**src/rtl/instr_fetch_pkg.sv**
```systemverilog
// Shared definitions for the fetch and decode stages: FSM encodings,
// the canonical NOP and the base opcodes decode keys on.
package instr_fetch_pkg;

    typedef enum logic [1:0] {
        ST_IDLE = 2'b00,
        ST_REQ  = 2'b01,
        ST_WAIT = 2'b10,
        ST_HOLD = 2'b11
    } fetch_state_t;

    localparam logic [31:0] NOP_INSTR   = 32'h0000_0013;  // addi x0,x0,0
    localparam logic [6:0]  OPC_R_TYPE  = 7'b0110011;
    localparam logic [6:0]  OPC_I_TYPE  = 7'b0010011;

endpackage

```
**src/rtl/instr_fetch.sv**
```systemverilog
// Instruction fetch stage: one outstanding word request to instruction
// memory, a held output word for the decoder, and redirect with discard.
module instr_fetch
    import instr_fetch_pkg::*;
#(
    parameter logic [31:0] RESET_PC = 32'h0000_0000
) (
    input  logic        clk,
    input  logic        rst,
    input  logic        fetch_en,
    input  logic        redirect_valid,
    input  logic [31:0] redirect_pc,
    output logic        imem_req_valid,
    input  logic        imem_req_ready,
    output logic [31:0] imem_addr,
    input  logic        imem_rsp_valid,
    input  logic [31:0] imem_rsp_data,
    output logic        instr_valid,
    input  logic        instr_ready,
    output logic [31:0] instr,
    output logic [31:0] instr_pc
);

    // Handshakes: a transfer happens on a rising edge where valid and ready
    // are both high; valid never depends on ready, and the payload is held
    // stable while valid is high and no transfer (or redirect) has happened.

    fetch_state_t state, state_d;
    logic [31:0]  pc, pc_d;
    logic [31:0]  instr_q, instr_d;
    logic [31:0]  instr_pc_q, instr_pc_d;
    logic         discard, discard_d;
    logic [31:0]  redirect_tgt;

    assign redirect_tgt = redirect_pc & 32'hFFFF_FFFC;

    always_ff @(posedge clk) begin
        if (rst) begin
            state      <= ST_IDLE;
            pc         <= RESET_PC;
            discard    <= 1'b0;
            instr_q    <= NOP_INSTR;
            instr_pc_q <= RESET_PC;
        end else begin
            state      <= state_d;
            pc         <= pc_d;
            discard    <= discard_d;
            instr_q    <= instr_d;
            instr_pc_q <= instr_pc_d;
        end
    end

    always_comb begin
        state_d    = state;
        pc_d       = pc;
        discard_d  = discard;
        instr_d    = instr_q;
        instr_pc_d = instr_pc_q;

        case (state)
            ST_IDLE: begin
                if (redirect_valid) begin
                    pc_d = redirect_tgt;
                end else if (fetch_en) begin
                    state_d = ST_REQ;
                end
            end

            ST_REQ: begin
                if (redirect_valid) begin
                    pc_d = redirect_tgt;
                    // A request accepted this cycle was for the old PC.
                    if (imem_req_ready) begin
                        discard_d = 1'b1;
                        state_d   = ST_WAIT;
                    end
                end else if (imem_req_ready) begin
                    state_d = ST_WAIT;
                end
            end

            ST_WAIT: begin
                if (redirect_valid) begin
                    pc_d = redirect_tgt;
                    if (imem_rsp_valid) begin
                        discard_d = 1'b0;
                        state_d   = ST_REQ;
                    end else begin
                        discard_d = 1'b1;
                    end
                end else if (imem_rsp_valid) begin
                    if (discard) begin
                        discard_d = 1'b0;
                        state_d   = fetch_en ? ST_REQ : ST_IDLE;
                    end else begin
                        instr_d    = imem_rsp_data;
                        instr_pc_d = pc;
                        pc_d       = pc + 32'd4;
                        state_d    = ST_HOLD;
                    end
                end
            end

            ST_HOLD: begin
                // A redirect flushes the held word even if the decoder is
                // ready this cycle; that word does not count as consumed.
                if (redirect_valid) begin
                    instr_d = NOP_INSTR;
                    pc_d    = redirect_tgt;
                    state_d = ST_REQ;
                end else if (instr_ready) begin
                    instr_d = NOP_INSTR;
                    state_d = fetch_en ? ST_REQ : ST_IDLE;
                end
            end

            default: state_d = ST_IDLE;
        endcase
    end

    assign imem_req_valid = (state == ST_REQ);
    assign instr_valid    = (state == ST_HOLD);
    assign imem_addr      = pc;
    assign instr          = instr_q;
    assign instr_pc       = instr_pc_q;

endmodule

```
**config.mk**
```make
export PLATFORM = asap7
export DESIGN_NAME = instr_fetch
export DESIGN_NICKNAME = d
export VERILOG_FILES = /design/src/rtl/instr_fetch_pkg.sv /design/src/rtl/instr_fetch.sv
export SDC_FILE = /design/constraint.sdc
export NUM_CORES = 1
export LEC_CHECK = 0
export BUFFER_PORTS_ARGS = -buffer_cell BUFx2_ASAP7_75t_R
export CAP_MARGIN = 20
export CELL_PAD_IN_SITES_DETAIL_PLACEMENT = 1
export CELL_PAD_IN_SITES_GLOBAL_PLACEMENT = 2
export CORE_MARGIN = 1
export CORE_UTILIZATION = 35
export CORNER = TC
export DETAILED_ROUTE_END_ITERATION = 12
export HOLD_SLACK_MARGIN = 8.0
export PLACE_DENSITY = 0.85
export REMOVE_ABC_BUFFERS = 1
export SLEW_MARGIN = 20
export SYNTH_ARGS = -nofsm -noshare
export SYNTH_HDL_FRONTEND = slang
export SYNTH_SLANG_ARGS = --single-unit
```
**constraint.sdc**
```tcl
# times in ps, capacitances in fF
create_clock -name clk -period 644 [get_ports clk]
set_clock_uncertainty 20 [all_clocks]
set_input_delay 128.8 -clock clk [delete_from_list [all_inputs] [get_ports clk]]
set_output_delay 128.8 -clock clk [all_outputs]
set_load 0.5 [all_outputs]
```
=== After elaboration in Yosys (flattened, before gate mapping) ===
Cells that the tools add are included.

* Input port bits: 71
* Logic and storage cells: 59
* Register bits after elaboration: 99

* Equality and inequality tests: 14
* Reductions and logical operators: 9
* Mux-type cells: 28
* Add/sub/neg operators: 1
* Bitwise operators: 2

{| class="wikitable"
|+ Operator list
! kind !! number
|-
| $mux W32 || 9
|-
| $pmux W32 S2 || 2
|-
| $add A32 B3 Y32 const B || 1
|-
| $mux W2 || 9
|-
| $ne A2 B2 Y1 const B || 6
|-
| $reduce_and A5 Y1 || 2
|-
| $pmux W2 S4 || 1
|-
| $reduce_and A4 Y1 || 2
|-
| $mux W1 || 6
|-
| $ne A3 B3 Y1 const B || 2
|-
| $eq A2 B2 Y1 const B || 2
|-
| $ne A2 B1 Y1 const B || 2
|-
| $reduce_bool A2 Y1 || 2
|-
| $ne A3 B2 Y1 const B || 1
|-
| $reduce_and A3 Y1 || 1
|-
| $reduce_or A3 Y1 || 1
|-
| $eq A2 B1 Y1 const B || 1
|-
| $logic_not A2 Y1 || 1
|-
| $not A1 Y1 || 2
|-
| $pmux W1 S2 || 1
|}

=== Logic depth before layout (Yosys ltp) ===
Gate-level depths: netlist of the first run.

* Depth in word-level cells: 5
* Depth in mapped cells: 8

=== Worst setup path after synthesis of the first run ===
OpenSTA, ideal clock, no wires.

* Path kind: input to register
* Start point: input imem_rsp_valid
* End point: register pc[25] (netlist: imem_addr[25])
* Path slack: 289.5 ps
* Arrival: 314.5 ps
* Library setup time: 20.0 ps
* Data required time: 604.0 ps
* Stages: 7
* Cell sequence: AND2x2 AND4x1 BUFx2 BUFx2 NAND2x1 NOR2x1 OA31x2

* Cells in the longest elaborated chain, start to end: 2

{| class="wikitable"
|+ Ends and longest elaborated chain
! element !! RTL line !! source
|-
| start, declared || instr_fetch.sv:16 || <nowiki>input logic imem_rsp_valid,</nowiki>
|-
| $ne A3 B3 Y1 (no line) || - ||
|-
| $reduce_and A3 Y1 (no line) || - ||
|-
| end signal, assigned || instr_fetch.sv:46 || <nowiki>pc <= pc_d;</nowiki>
|-
| end, declared || instr_fetch.sv:29 || <nowiki>logic [31:0] pc, pc_d;</nowiki>
|}

Every way passes these cells.
A chain may end at the register's enable or synchronous reset.

=== Worst setup path in the final report of the first run ===
* Start point: register state[1]
* End point: register instr_pc_q[29] (netlist: instr_pc[29])

* Cells in the longest elaborated chain, start to end: 2

{| class="wikitable"
|+ Ends and longest elaborated chain
! element !! RTL line !! source
|-
| start, declared || instr_fetch.sv:28 || <nowiki>fetch_state_t state, state_d;</nowiki>
|-
| start signal, assigned || instr_fetch.sv:45 || <nowiki>state <= state_d;</nowiki>
|-
| $eq A2 B2 Y1 || instr_fetch.sv:60 || <nowiki>case (state)</nowiki>
|-
| $reduce_and A4 Y1 (no line) || - ||
|-
| end signal, assigned || instr_fetch.sv:49 || <nowiki>instr_pc_q <= instr_pc_d;</nowiki>
|-
| end, declared || instr_fetch.sv:31 || <nowiki>logic [31:0] instr_pc_q, instr_pc_d;</nowiki>
|}

Every way passes these cells.

==> run_results.csv, run 1 <==
group,metric,value,unit
placement,hpwl,1.35,mm
route,ant_nets,0,
flow_run,max_cap_viol_count,0,
timing,setup_viol,0,
clock_network,clockBufferDepth,2,
cells_and_area,finalNonFillerCells,819,
worst_setup_path,crit_required,679,ps
placement,post_dp_cell_area,82.2,um2
global_routing,grt_max_degree,44,
power,p_per_area,4860,nW/um2
worst_setup_path,start_kind,"flop",
timing,layout_setup_ws,208,ps
cells_and_area,drive_gt1_frac,0.436,
clock_network,cts_buffers,9,
worst_setup_path,path_max_fanout,22,
route,via_count,5749,
worst_setup_path,path_cells,"INVx1 -> AND3x1 -> NAND2x1 -> OA211x2",
route,drt_pass1_iterations,4,
cells_and_area,antenna_cells,0,
worst_setup_path,reg2reg_slack,208,ps
global_routing,grt_pass1_vias,5623,
clock_network,cts_hold_buf,0,
logic_synthesis,synth_cells,577,
timing,maxSlewHeadroom,0.407,
global_routing,grt_pass1_wl,2.93,mm
placement,gp_congestion,0.537,
logic_synthesis,yosysWarnings,1,
timing,holdWs,37.2,ps
logic_synthesis,ys_seq_elements,95,
worst_setup_path,crit_type,"reg2reg",
floorplan,rows,52,
worst_hold_path,worstHoldPathType,"reg2reg",
floorplan,pin_count,169,
global_routing,grt_overflow_total,0,
cells_and_area,fin_nets,781,
route,drt-wirelength-per-cell,2.31,um
route,route.detailed.drc,0,
logic_synthesis,syn_area,70.3,um2
floorplan,initial_core_util,0.354,
worst_setup_path,worst_path_max_delay_cell,"NAND2x1",
run_status,status,"finished, final reports clean",
timing,rsz0062_at_grt,"false",
logic_synthesis,yosysSeqAreaShare,0.394,
power,p_seq_frac,0.506,
worst_setup_path,critical-path-top-delay-family,"simple AND/OR/NAND/NOR gates",
power,clkPwrFrac,0.251,
logic_synthesis,synth_top_area_frac,0.394,
route,drt_iter0_markers,118,
timing,drv_slew,0,
power,peakVddDrop,1690,uV
logic_synthesis,yosysUniqueCellTypes,29,
timing,fin_crit_sh,0.677,
floorplan,die_h,16.2,um
cells_and_area,syn_to_final_growth,19.5,%
worst_setup_path,worst-path-buf-inv,1,
route,routed_via_density,7.02,
worst_setup_path,arrival,471,ps
route,drt-total-wl,1.89,mm
clock_network,cts_max_level,3,
floorplan,dieWidth,16.2,um
power,power_leakage,77.2,nW
logic_synthesis,synthTopCellsByArea,"DFFHQNx1, OA211x2, INVx1, AO32x1, BUFx2",
worst_setup_path,endpoint_kind,"flop",
floorplan,fp.coreArea,199,um2
placement,dp.cells,803,
clock_network,root_buffer,"BUFx4",
cells_and_area,fin_util,0.423,
power,p_switching,132,uW
timing,max_slew.worst_pin.slew,190,ps
logic_synthesis,avgSynthCellArea,0.122,um2
clock_network,clock_sinks,95,
power,p_int,277,uW
logic_synthesis,synth_area_leader_cell,"DFFHQNx1",
floorplan,die_area,262,um2
timing,period_needed,436,ps
worst_setup_path,cpPeakStageDelay,131,ps
timing,hold_viol_final,0,
clock_network,clock_latency,68,ps
timing,setup_tns,0,ps
clock_network,postCtsResizedCells,0,
cells_and_area,final_area,84.1,um2
clock_network,clkSlewWorstSetupHoldPaths,31,ps
power,combPwrFrac,0.243,
power,switching_share,0.322,
global_routing,track_usage,0.0867,
power,total_power,409,uW
clock_network,cts_setup_buffers,0,
timing,fmax,2.29,GHz
clock_network,cts_tree,"done",
placement,pre_cts_slack,138,ps
placement,portBuffers,162,
-- cells by family (layout without fill, tap and decap cells) --
group | Yosys count | count (layout) | synth area share
flip-flops | 95 | 95 | 0.394
buffers and inverters | 153 | 288 | 0.118
AND/OR/NAND/NOR | 161 | 161 | 0.207
AO/OA/AOI/OAI | 167 | 167 | 0.281
other | 1 | 4 | 0.000622
-- final timing paths --
check	from	end	cells past startpoint
setup reg to reg	state[1]	instr_pc[29]	4
hold reg to reg	instr_pc[31]	instr_pc[31]	1
setup / recovery	state[1]	instr_pc[29]	4
hold / removal	instr_pc[31]	instr_pc[31]	1
-- sequential cells by signal (all words and copies together) (netlist names) --
signal and count:
instr_pc 30, discard 1, instr 32, state 2
imem_addr 30
-- routing by layer --
| layer | up-vias | track usage | routed length [um] | part of all wire |
|---|---|---|---|---|
| M1 | 2247 | - | - | - |
| M2 | 3118 | 0.202 | 802 | 0.42 |
| M3 | 306 | 0.168 | 864 | 0.46 |
| M4 | 78 | 0.0294 | 155 | 0.082 |
| M5 | 0 | 0.0244 | 66 | 0.035 |
| M6 | 0 | 0 | 0 | 0 |
| M7 | - | 0 | 0 | 0 |
-- power by group through the flow --
stage          Sequential, mW  Combinational, mW  Clock (mW)
3_3_place_gp            0.215             0.0983           0
2_1_floorplan           0.213             0.0683           0
3_5_place_dp            0.215             0.0999           0
6_report                0.207             0.0993       0.103
5_1_grt                 0.208              0.106       0.111
4_1_cts                 0.207              0.100       0.105
-- synthesized netlist by cell type, drive strengths merged --
master  count
TIELO       1
AND4        2
OA21       16
OAI22       3
OR5         6
AND2       34
BUF        48
OA31        3
AO32       37
OA221       1
AND3        6
AO21       29
AO22        5
AOI221      7
AOI211      1
NOR2        7
NAND2      32
INV       105
OAI21       9
OR4        18
OA211      41
OR3        24
OA22        1
OR2        32
AOI21      11
AO221       3
DFFHQN     95
-- area by class of cell --
| class | count | area, um2 |
|---|---|---|
| tie | 4 | 0.175 |
| timing repair buffer | 167 | 12.4 |
| inverter | 105 | 4.61 |
| clock buffer | 10 | 1.04 |
| multi-input combinational | 328 | 34.3 |
| tap | 104 | 3.03 |
| sequential | 95 | 27.7 |
| fill | 1325 | 115 |
| clock inverter | 6 | 0.846 |
-- worst register-to-register path, stage delays in order, from the launching register on --
cell	delay [ps]
DFFHQNx1	92
INVx1	37
AND3x1	79
NAND2x1	138
OA211x2	58
-- placed cells by master, fill, tap and decap left out, drive strengths merged --
cell / Yosys / routed
OAI22: 3 / 3
AND3: 6 / 6
AOI221: 7 / 7
BUF: 48 / 177
OA221: 1 / 1
OAI21: 9 / 9
OR4: 18 / 18
OR2: 32 / 32
NAND2: 32 / 32
OA31: 3 / 3
INV: 105 / 110
DFFHQN: 95 / 95
AOI211: 1 / 1
OR5: 6 / 6
CKINVDC: 0 / 1
AO21: 29 / 29
OR3: 24 / 24
AO32: 37 / 37
AND2: 34 / 34
AOI21: 11 / 11
OA21: 16 / 16
AND4: 2 / 2
AO22: 5 / 5
AO221: 3 / 3
OA22: 1 / 1
OA211: 41 / 41
TIELO: 1 / 4
NOR2: 7 / 7
No activity file was read; power rests on OpenSTA's default activity.
==> inputs of run 2 (changes only) <==
--- a/config.mk
+++ b/config.mk
@@ -5,16 +5,17 @@
 export SDC_FILE = /design/constraint.sdc
 export NUM_CORES = 1
 export LEC_CHECK = 0
+export ABC_AREA = 1
 export BUFFER_PORTS_ARGS = -buffer_cell BUFx2_ASAP7_75t_R
 export CAP_MARGIN = 20
 export CELL_PAD_IN_SITES_DETAIL_PLACEMENT = 1
 export CELL_PAD_IN_SITES_GLOBAL_PLACEMENT = 2
 export CORE_MARGIN = 1
-export CORE_UTILIZATION = 35
+export CORE_UTILIZATION = 33
 export CORNER = TC
 export DETAILED_ROUTE_END_ITERATION = 12
 export HOLD_SLACK_MARGIN = 8.0
-export PLACE_DENSITY = 0.85
+export PLACE_DENSITY = 0.79
 export REMOVE_ABC_BUFFERS = 1
 export SLEW_MARGIN = 20
 export SYNTH_ARGS = -nofsm -noshare
==> constraint.sdc (replaced) <==
# times in ps, capacitances in fF
create_clock -name clk -period 420 [get_ports clk]
set_clock_uncertainty 20 [all_clocks]
set_input_delay 84 -clock clk [delete_from_list [all_inputs] [get_ports clk]]
set_output_delay 84 -clock clk [all_outputs]
set_load 0.5 [all_outputs]
==> run 2 against run 1 <==
Against the previous run: critical path depth rose by 3; die area up 17%; cell area increased by 13%.
==> run_results.csv, run 2 <==
group,metric,value,unit
run_status,status,"finished, final reports clean",
logic_synthesis,yosys_most_used_dff,"DFFHQNx1",
global_routing,grt_overflow_total,0,
logic_synthesis,syn_area,79.2,um2
clock_network,clockBufferDepth,2,
floorplan,die_h,17.5,um
timing,setup_viol,0,
worst_setup_path,endpoint_kind,"flop",
clock_network,postCtsResizedCells,0,
clock_network,cts_tree,"done",
timing,holdWs,16.1,ps
power,p_per_area,7660,nW/um2
power,peakVddDrop,1990,uV
worst_setup_path,path_cells,"INVx3 -> NOR2x2 -> NAND2x2 -> NOR2x2 -> BUFx3 -> AO22x1 -> AND2x2",
worst_setup_path,path_max_fanout,48,
timing,hold_viol_final,0,
route,drt_pass1_iterations,3,
logic_synthesis,synth_comb_area_leader,"compound AO/OA/AOI/OAI gates",
floorplan,rows,57,
timing,rsz0062_at_grt,"false",
global_routing,track_usage,0.0814,
logic_synthesis,synthTopCellsByCount,"INVx1, DFFHQNx1, OA21x2, NAND2x1, NOR2x1",
timing,max_slew.worst_pin.slew,137,ps
logic_synthesis,synth-simple-area-share,0.252,
logic_synthesis,synthTopCellsByArea,"DFFHQNx1, OA21x2, NAND2x1, INVx1, NOR2x1",
timing,drv_slew,0,
logic_synthesis,synth_compound_area_frac,0.283,
route,ant_nets,0,
route,routed_via_density,6.46,
clock_network,cts_buffers,9,
floorplan,dieWidth,17.5,um
clock_network,cts_setup_buffers,0,
placement,gp_congestion,0.570,
cells_and_area,largest_reg_flops,32,
clock_network,root_buffer,"BUFx4",
worst_setup_path,worst-path-buf-inv,2,
worst_hold_path,worstHoldPathType,"in2reg",
timing,layout_setup_ws,81.6,ps
logic_synthesis,async_reset_ff_frac,0,
cells_and_area,fin_nets,893,
timing,period_needed,338,ps
worst_setup_path,cpPeakStageDelay,88,ps
floorplan,die_area,306,um2
cells_and_area,drive_gt1_frac,0.410,
power,power_leakage,86.7,nW
logic_synthesis,yosys.area_share.xor_xnor,0.00810,
worst_setup_path,critical-path-top-delay-family,"flip-flops",
route,drt_iter0_markers,43,
logic_synthesis,synth_top_area_frac,0.350,
placement,portBuffers,162,
floorplan,pin_count,169,
logic_synthesis,yosysUniqueCellTypes,31,
global_routing,grt_pass1_wl,3.15,mm
placement,post_dp_cell_area,92.1,um2
cells_and_area,final_area,94.7,um2
cells_and_area,syn_to_final_growth,19.6,%
logic_synthesis,synth_area_leader_cell,"DFFHQNx1",
clock_network,cts_max_level,3,
logic_synthesis,yosys.area_share.adder,0,
timing,maxSlewHeadroom,0.572,
worst_setup_path,cp_common_cell,"NOR2x2",
clock_network,clock_latency,69,ps
flow_run,max_cap_viol_count,0,
cells_and_area,most-common-layout-cells,"BUFx2, INVx1, DFFHQNx1",
logic_synthesis,ys_seq_elements,95,
timing,fmax,2.96,GHz
route,via_count,6076,
route,route.detailed.drc,0,
logic_synthesis,synth_cells,675,
clock_network,clkSlewWorstSetupHoldPaths,32,ps
worst_setup_path,arrival,375,ps
placement,hpwl,1.54,mm
placement,pre_cts_slack,69.2,ps
route,wl_m2,852,um
route,drt-total-wl,2.04,mm
logic_synthesis,yosysWarnings,1,
logic_synthesis,avgSynthCellArea,0.117,um2
floorplan,initial_core_util,0.333,
worst_setup_path,worst_path_max_delay_cell,"DFFHQNx1",
logic_synthesis,yosysSeqAreaShare,0.350,
cells_and_area,nFillCells,1563,
global_routing,grt_max_degree,49,
route,wl_m3,950,um
cells_and_area,final_common_cell,"BUFx2",
timing,setup_tns,0,ps
global_routing,grt_pass1_vias,6183,
cells_and_area,antenna_cells,0,
route,detailroute.wirelength.m4,159,um
clock_network,clock_sinks,95,
route,drt-wirelength-per-cell,2.17,um
worst_setup_path,crit_required,457,ps
worst_setup_path,start_kind,"flop",
timing,fin_crit_sh,0.806,
clock_network,cts_hold_buf,0,
worst_setup_path,crit_type,"reg2reg",
logic_synthesis,synth_most_common_cell,"INVx1",
floorplan,fp.coreArea,238,um2
==> run 2: changes by cell type after synthesis, sizes merged, moves of 15 or more <==
cell	change
NOR2	+48
AO32	-36
AOI21	+21
OR3	-22
OA21	+67
OR4	-18
NAND2	+46
OA211	-40
AND3	+23
AO21	+15
OR2	-32
==> run 2: logic make-up after synthesis <==
kind of cell | Yosys count
simple gates | 214
compound gates | 208
buf+inv | 153
flops | 95
xor+xnor | 4
other cells | 1
==> run 2: tightest hold or removal path, stage by stage <==
cell and delay [ps]:
BUFx2 15, NAND2x1 12, AOI21x1 10
==> run 2: power breakdown <==
group	switching (mW)	total (mW)	internal, mW
clock network	0.105	0.202	0.0971
logic	0.101	0.195	0.0934
registers	0.0230	0.329	0.306
total	0.230	0.726	0.496
==> run 2: path summary, 6_finish.rpt <==
path                                      from      endpoint  slack, ps  cells after the start
worst min register to register        instr[6]      instr[6]         45                      2
worst max-delay path                  state[0]     instr[20]         82                      7
worst min-delay path            redirect_pc[3]  imem_addr[3]         16                      3
worst max register to register        state[0]     instr[20]         82                      7
==> run 2: area by class of cell <==
type,instances,area (um2),share of cell area
Multi-Input combinational cell,426,43.0,0.454
Sequential cell,95,27.7,0.293
Timing Repair Buffer,173,12.9,0.136
Inverter,113,5.03,0.0531
Tap cell,114,3.32,0.0351
Clock buffer,12,1.91,0.0202
Clock inverter,4,0.656,0.00693
Tie cell,4,0.175,0.00185
==> run 2: metal layers <==
layer	GRT usage	part of all wire
M7	0	0
M6	0	0
M5	0.0232	0.037
M4	0.0261	0.078
M3	0.163	0.47
M2	0.184	0.42
==> run 2: metrics by stage <==
| step | util | std cells | total power [mW] |
|---|---|---|---|
| after floorplan | - | 638 | 0.476 |
| after global placement | 0.388 | 925 | 0.534 |
| after detailed placement | 0.388 | 925 | 0.537 |
| after CTS | 0.398 | 941 | 0.732 |
| after global routing | 0.398 | 941 | 0.751 |
| final | 0.398 | 941 | 0.726 |
==> inputs of run 3 (changes only) <==
--- a/config.mk
+++ b/config.mk
@@ -11,11 +11,11 @@
 export CELL_PAD_IN_SITES_DETAIL_PLACEMENT = 1
 export CELL_PAD_IN_SITES_GLOBAL_PLACEMENT = 2
 export CORE_MARGIN = 1
-export CORE_UTILIZATION = 33
+export CORE_UTILIZATION = 30
 export CORNER = TC
 export DETAILED_ROUTE_END_ITERATION = 12
 export HOLD_SLACK_MARGIN = 8.0
-export PLACE_DENSITY = 0.79
+export PLACE_DENSITY = 0.76
 export REMOVE_ABC_BUFFERS = 1
 export SLEW_MARGIN = 20
 export SYNTH_ARGS = -nofsm -noshare
==> constraint.sdc (replaced) <==
# times in ps, capacitances in fF
create_clock -name clk -period 310 [get_ports clk]
set_clock_uncertainty 20 [all_clocks]
set_input_delay 62 -clock clk [delete_from_list [all_inputs] [get_ports clk]]
set_output_delay 62 -clock clk [all_outputs]
set_load 0.5 [all_outputs]
==> run 3 against run 2 <==
Against the previous run: largest power group unchanged; highest routed layer unchanged; critical path depth shrank 4; critical endpoint is now imem_req_valid; clock power grew 26%; sequential power rose by 34%; cell area increased by 6.4%; via count increased by 3.5%; power rose by 36%; hold slack lost 4.9 ps.
==> run_results.csv, run 3 (synthesis gave the netlist of run 2 again) <==
group,metric,value,unit
route,drt_iter0_markers,114,
route,detailroute.wirelength.m4,143,um
floorplan,fp.coreArea,258,um2
flow_run,max_cap_viol_count,0,
worst_setup_path,crit_end,"imem_req_valid",
worst_setup_path,path_cells,"INVx2 -> NOR2x1 -> BUFx2",
timing,hold_viol_final,0,
route,routed_via_density,6.20,
power,peakVddDrop,3420,uV
worst_setup_path,start_kind,"flop",
power,clkPwrFrac,0.258,
floorplan,die_h,18.2,um
worst_setup_path,reg2regPathDepth,8,
worst_setup_path,crit_start,"state[1]",
cells_and_area,final_common_cell,"BUFx2",
floorplan,pin_count,169,
worst_setup_path,reg2reg_from,"state[1]",
power,switching_share,0.327,
floorplan,dieWidth,18.2,um
clock_network,clock_latency,70,ps
timing,setup_tns,0,ps
route,drt-total-wl,2.07,mm
clock_network,cts_max_level,3,
cells_and_area,fin_nets,963,
power,p_per_area,9810,nW/um2
cells_and_area,fin_util,0.390,
route,drt_pass1_iterations,3,
power,p_switching,323,uW
power,combPwrFrac,0.296,
worst_setup_path,reg2reg_to,"instr[0]",
power,power_leakage,93.9,nW
worst_setup_path,crit_type,"reg2out",
clock_network,clockBufferDepth,2,
cells_and_area,finalNonFillerCells,1015,
cells_and_area,antenna_cells,0,
route,route.detailed.drc,0,
worst_setup_path,path_max_fanout,5,
placement,hpwl,1.57,mm
power,p_int,665,uW
worst_setup_path,worst-path-buf-inv,2,
cells_and_area,syn_to_final_growth,27.2,%
worst_setup_path,worst_path_max_delay_cell,"DFFHQNx2",
route,ant_nets,0,
global_routing,grt_pass1_wl,3.26,mm
floorplan,initial_core_util,0.307,
power,p_seq_frac,0.446,
clock_network,cts_buffers,9,
worst_setup_path,reg2reg_slack,14,ps
run_status,status,"finished, final reports clean",
timing,period_needed,296,ps
worst_hold_path,worstHoldPathType,"in2reg",
worst_setup_path,path_depth,3,
timing,maxSlewHeadroom,0.712,
worst_setup_path,arrival,214,ps
floorplan,rows,59,
global_routing,grt_overflow_total,0,
power,total_power,988,uW
route,via_count,6288,
global_routing,track_usage,0.0757,
placement,dp.cells,946,
placement,portBuffers,162,
route,wl_m3,926,um
timing,drv_slew,0,
clock_network,root_buffer,"BUFx4",
worst_setup_path,crit_required,228,ps
worst_setup_path,critical-path-top-delay-family,"flip-flops",
worst_setup_path,cpPeakStageDelay,78,ps
cells_and_area,drive_gt1_frac,0.457,
clock_network,clock_sinks,95,
placement,pre_cts_slack,2.97,ps
route,drt-wirelength-per-cell,2.04,um
floorplan,die_area,333,um2
cells_and_area,largest_reg_flops,32,
clock_network,clkSlewWorstSetupHoldPaths,34,ps
timing,fin_crit_sh,0.955,
timing,max_slew.worst_pin.slew,92.2,ps
cells_and_area,most-common-layout-cells,"BUFx2, INVx1, DFFHQNx1",
timing,fmax,3.38,GHz
clock_network,cts_tree,"done",
timing,setup_viol,0,
route,wl_m2,938,um
placement,gp_congestion,0.545,
worst_setup_path,endpoint_kind,"output port",
timing,rsz0062_at_grt,"false",
timing,layout_setup_ws,13.9,ps
global_routing,grt_max_degree,49,
global_routing,grt_pass1_vias,6236,
-- run 3: cell types whose count changed in the layout (fill, tap and decap cells not counted) --
cell,before,now
INVx8,1,0
CKINVDCx5p33,1,0
BUFx2,162,211
CKINVDCx6p67,0,2
BUFx3,9,24
BUFx24,2,1
DFFHQNx1,95,94
INVx5,0,1
INVx3,2,1
DFFHQNx2,0,1
CKINVDCx8,0,1
BUFx6f,2,8
-- run 3: worst min-delay path, delay by kind of cell --
family | cells | cell delay, ps
compound gates | 2 | 21
buf+inv | 1 | 15
simple gates | 1 | 19
-- run 3: how the worst min path moves through the flow --
| stage | depth (start not counted) | to | start |
|---|---|---|---|
| CTS | 4 | imem_addr[21] | redirect_pc[21] |
| global route | 4 | imem_addr[24] | redirect_pc[24] |
| floorplan | 1 | discard | rst |
| global placement | 2 | instr[10] | instr[10] |
| finish | 4 | imem_addr[15] | redirect_pc[15] |
| detailed placement | 2 | instr[8] | instr[8] |
-- run 3: final cells by class --
class | count | area (um2)
inverters | 113 | 5.03
clock buffers | 11 | 1.47
well taps | 118 | 3.44
multi-input cells | 426 | 43.0
repair buffers | 243 | 18.6
tie cells | 4 | 0.175
clock inverters | 5 | 1.24
flip-flops and latches | 95 | 27.7
fillers | 1689 | 157
-- run 3: power groups by stage --
stage / combinational, mW / clock [mW] / sequential [mW]
5_1_grt: 0.311 / 0.271 / 0.444
2_1_floorplan: 0.187 / 0 / 0.458
6_report: 0.292 / 0.255 / 0.441
3_5_place_dp: 0.283 / 0 / 0.458
4_1_cts: 0.294 / 0.261 / 0.442
3_3_place_gp: 0.282 / 0 / 0.458
-- run 3: per-stage QoR --
stage	hold WS (ps)	area, um2
2_1_floorplan	36.7	75.9
3_3_place_gp	45.6	94.1
3_5_place_dp	46.0	94.1
4_1_cts	8.03	100
5_1_grt	8.50	101
6_report	11.2	101
-- run 3: routing by layer --
| layer | part of all wire | vias up | track usage |
|---|---|---|---|
| M6 | 0 | 0 | 0 |
| M3 | 0.45 | 261 | 0.142 |
| M5 | 0.029 | 0 | 0.0175 |
| M7 | 0 | - | 0 |
| M2 | 0.45 | 3365 | 0.184 |
| M4 | 0.069 | 80 | 0.0260 |
| M1 | - | 2582 | - |
-- run 3: timing repair --
item / 4_1_cts / 5_1_grt
resized for setup: 0 / 1
hold buffers: 47 / 2
hold endpoints to repair: 46 / 2
endpoints found under the setup margin: 0 / 32
setup buffers: 0 / 4
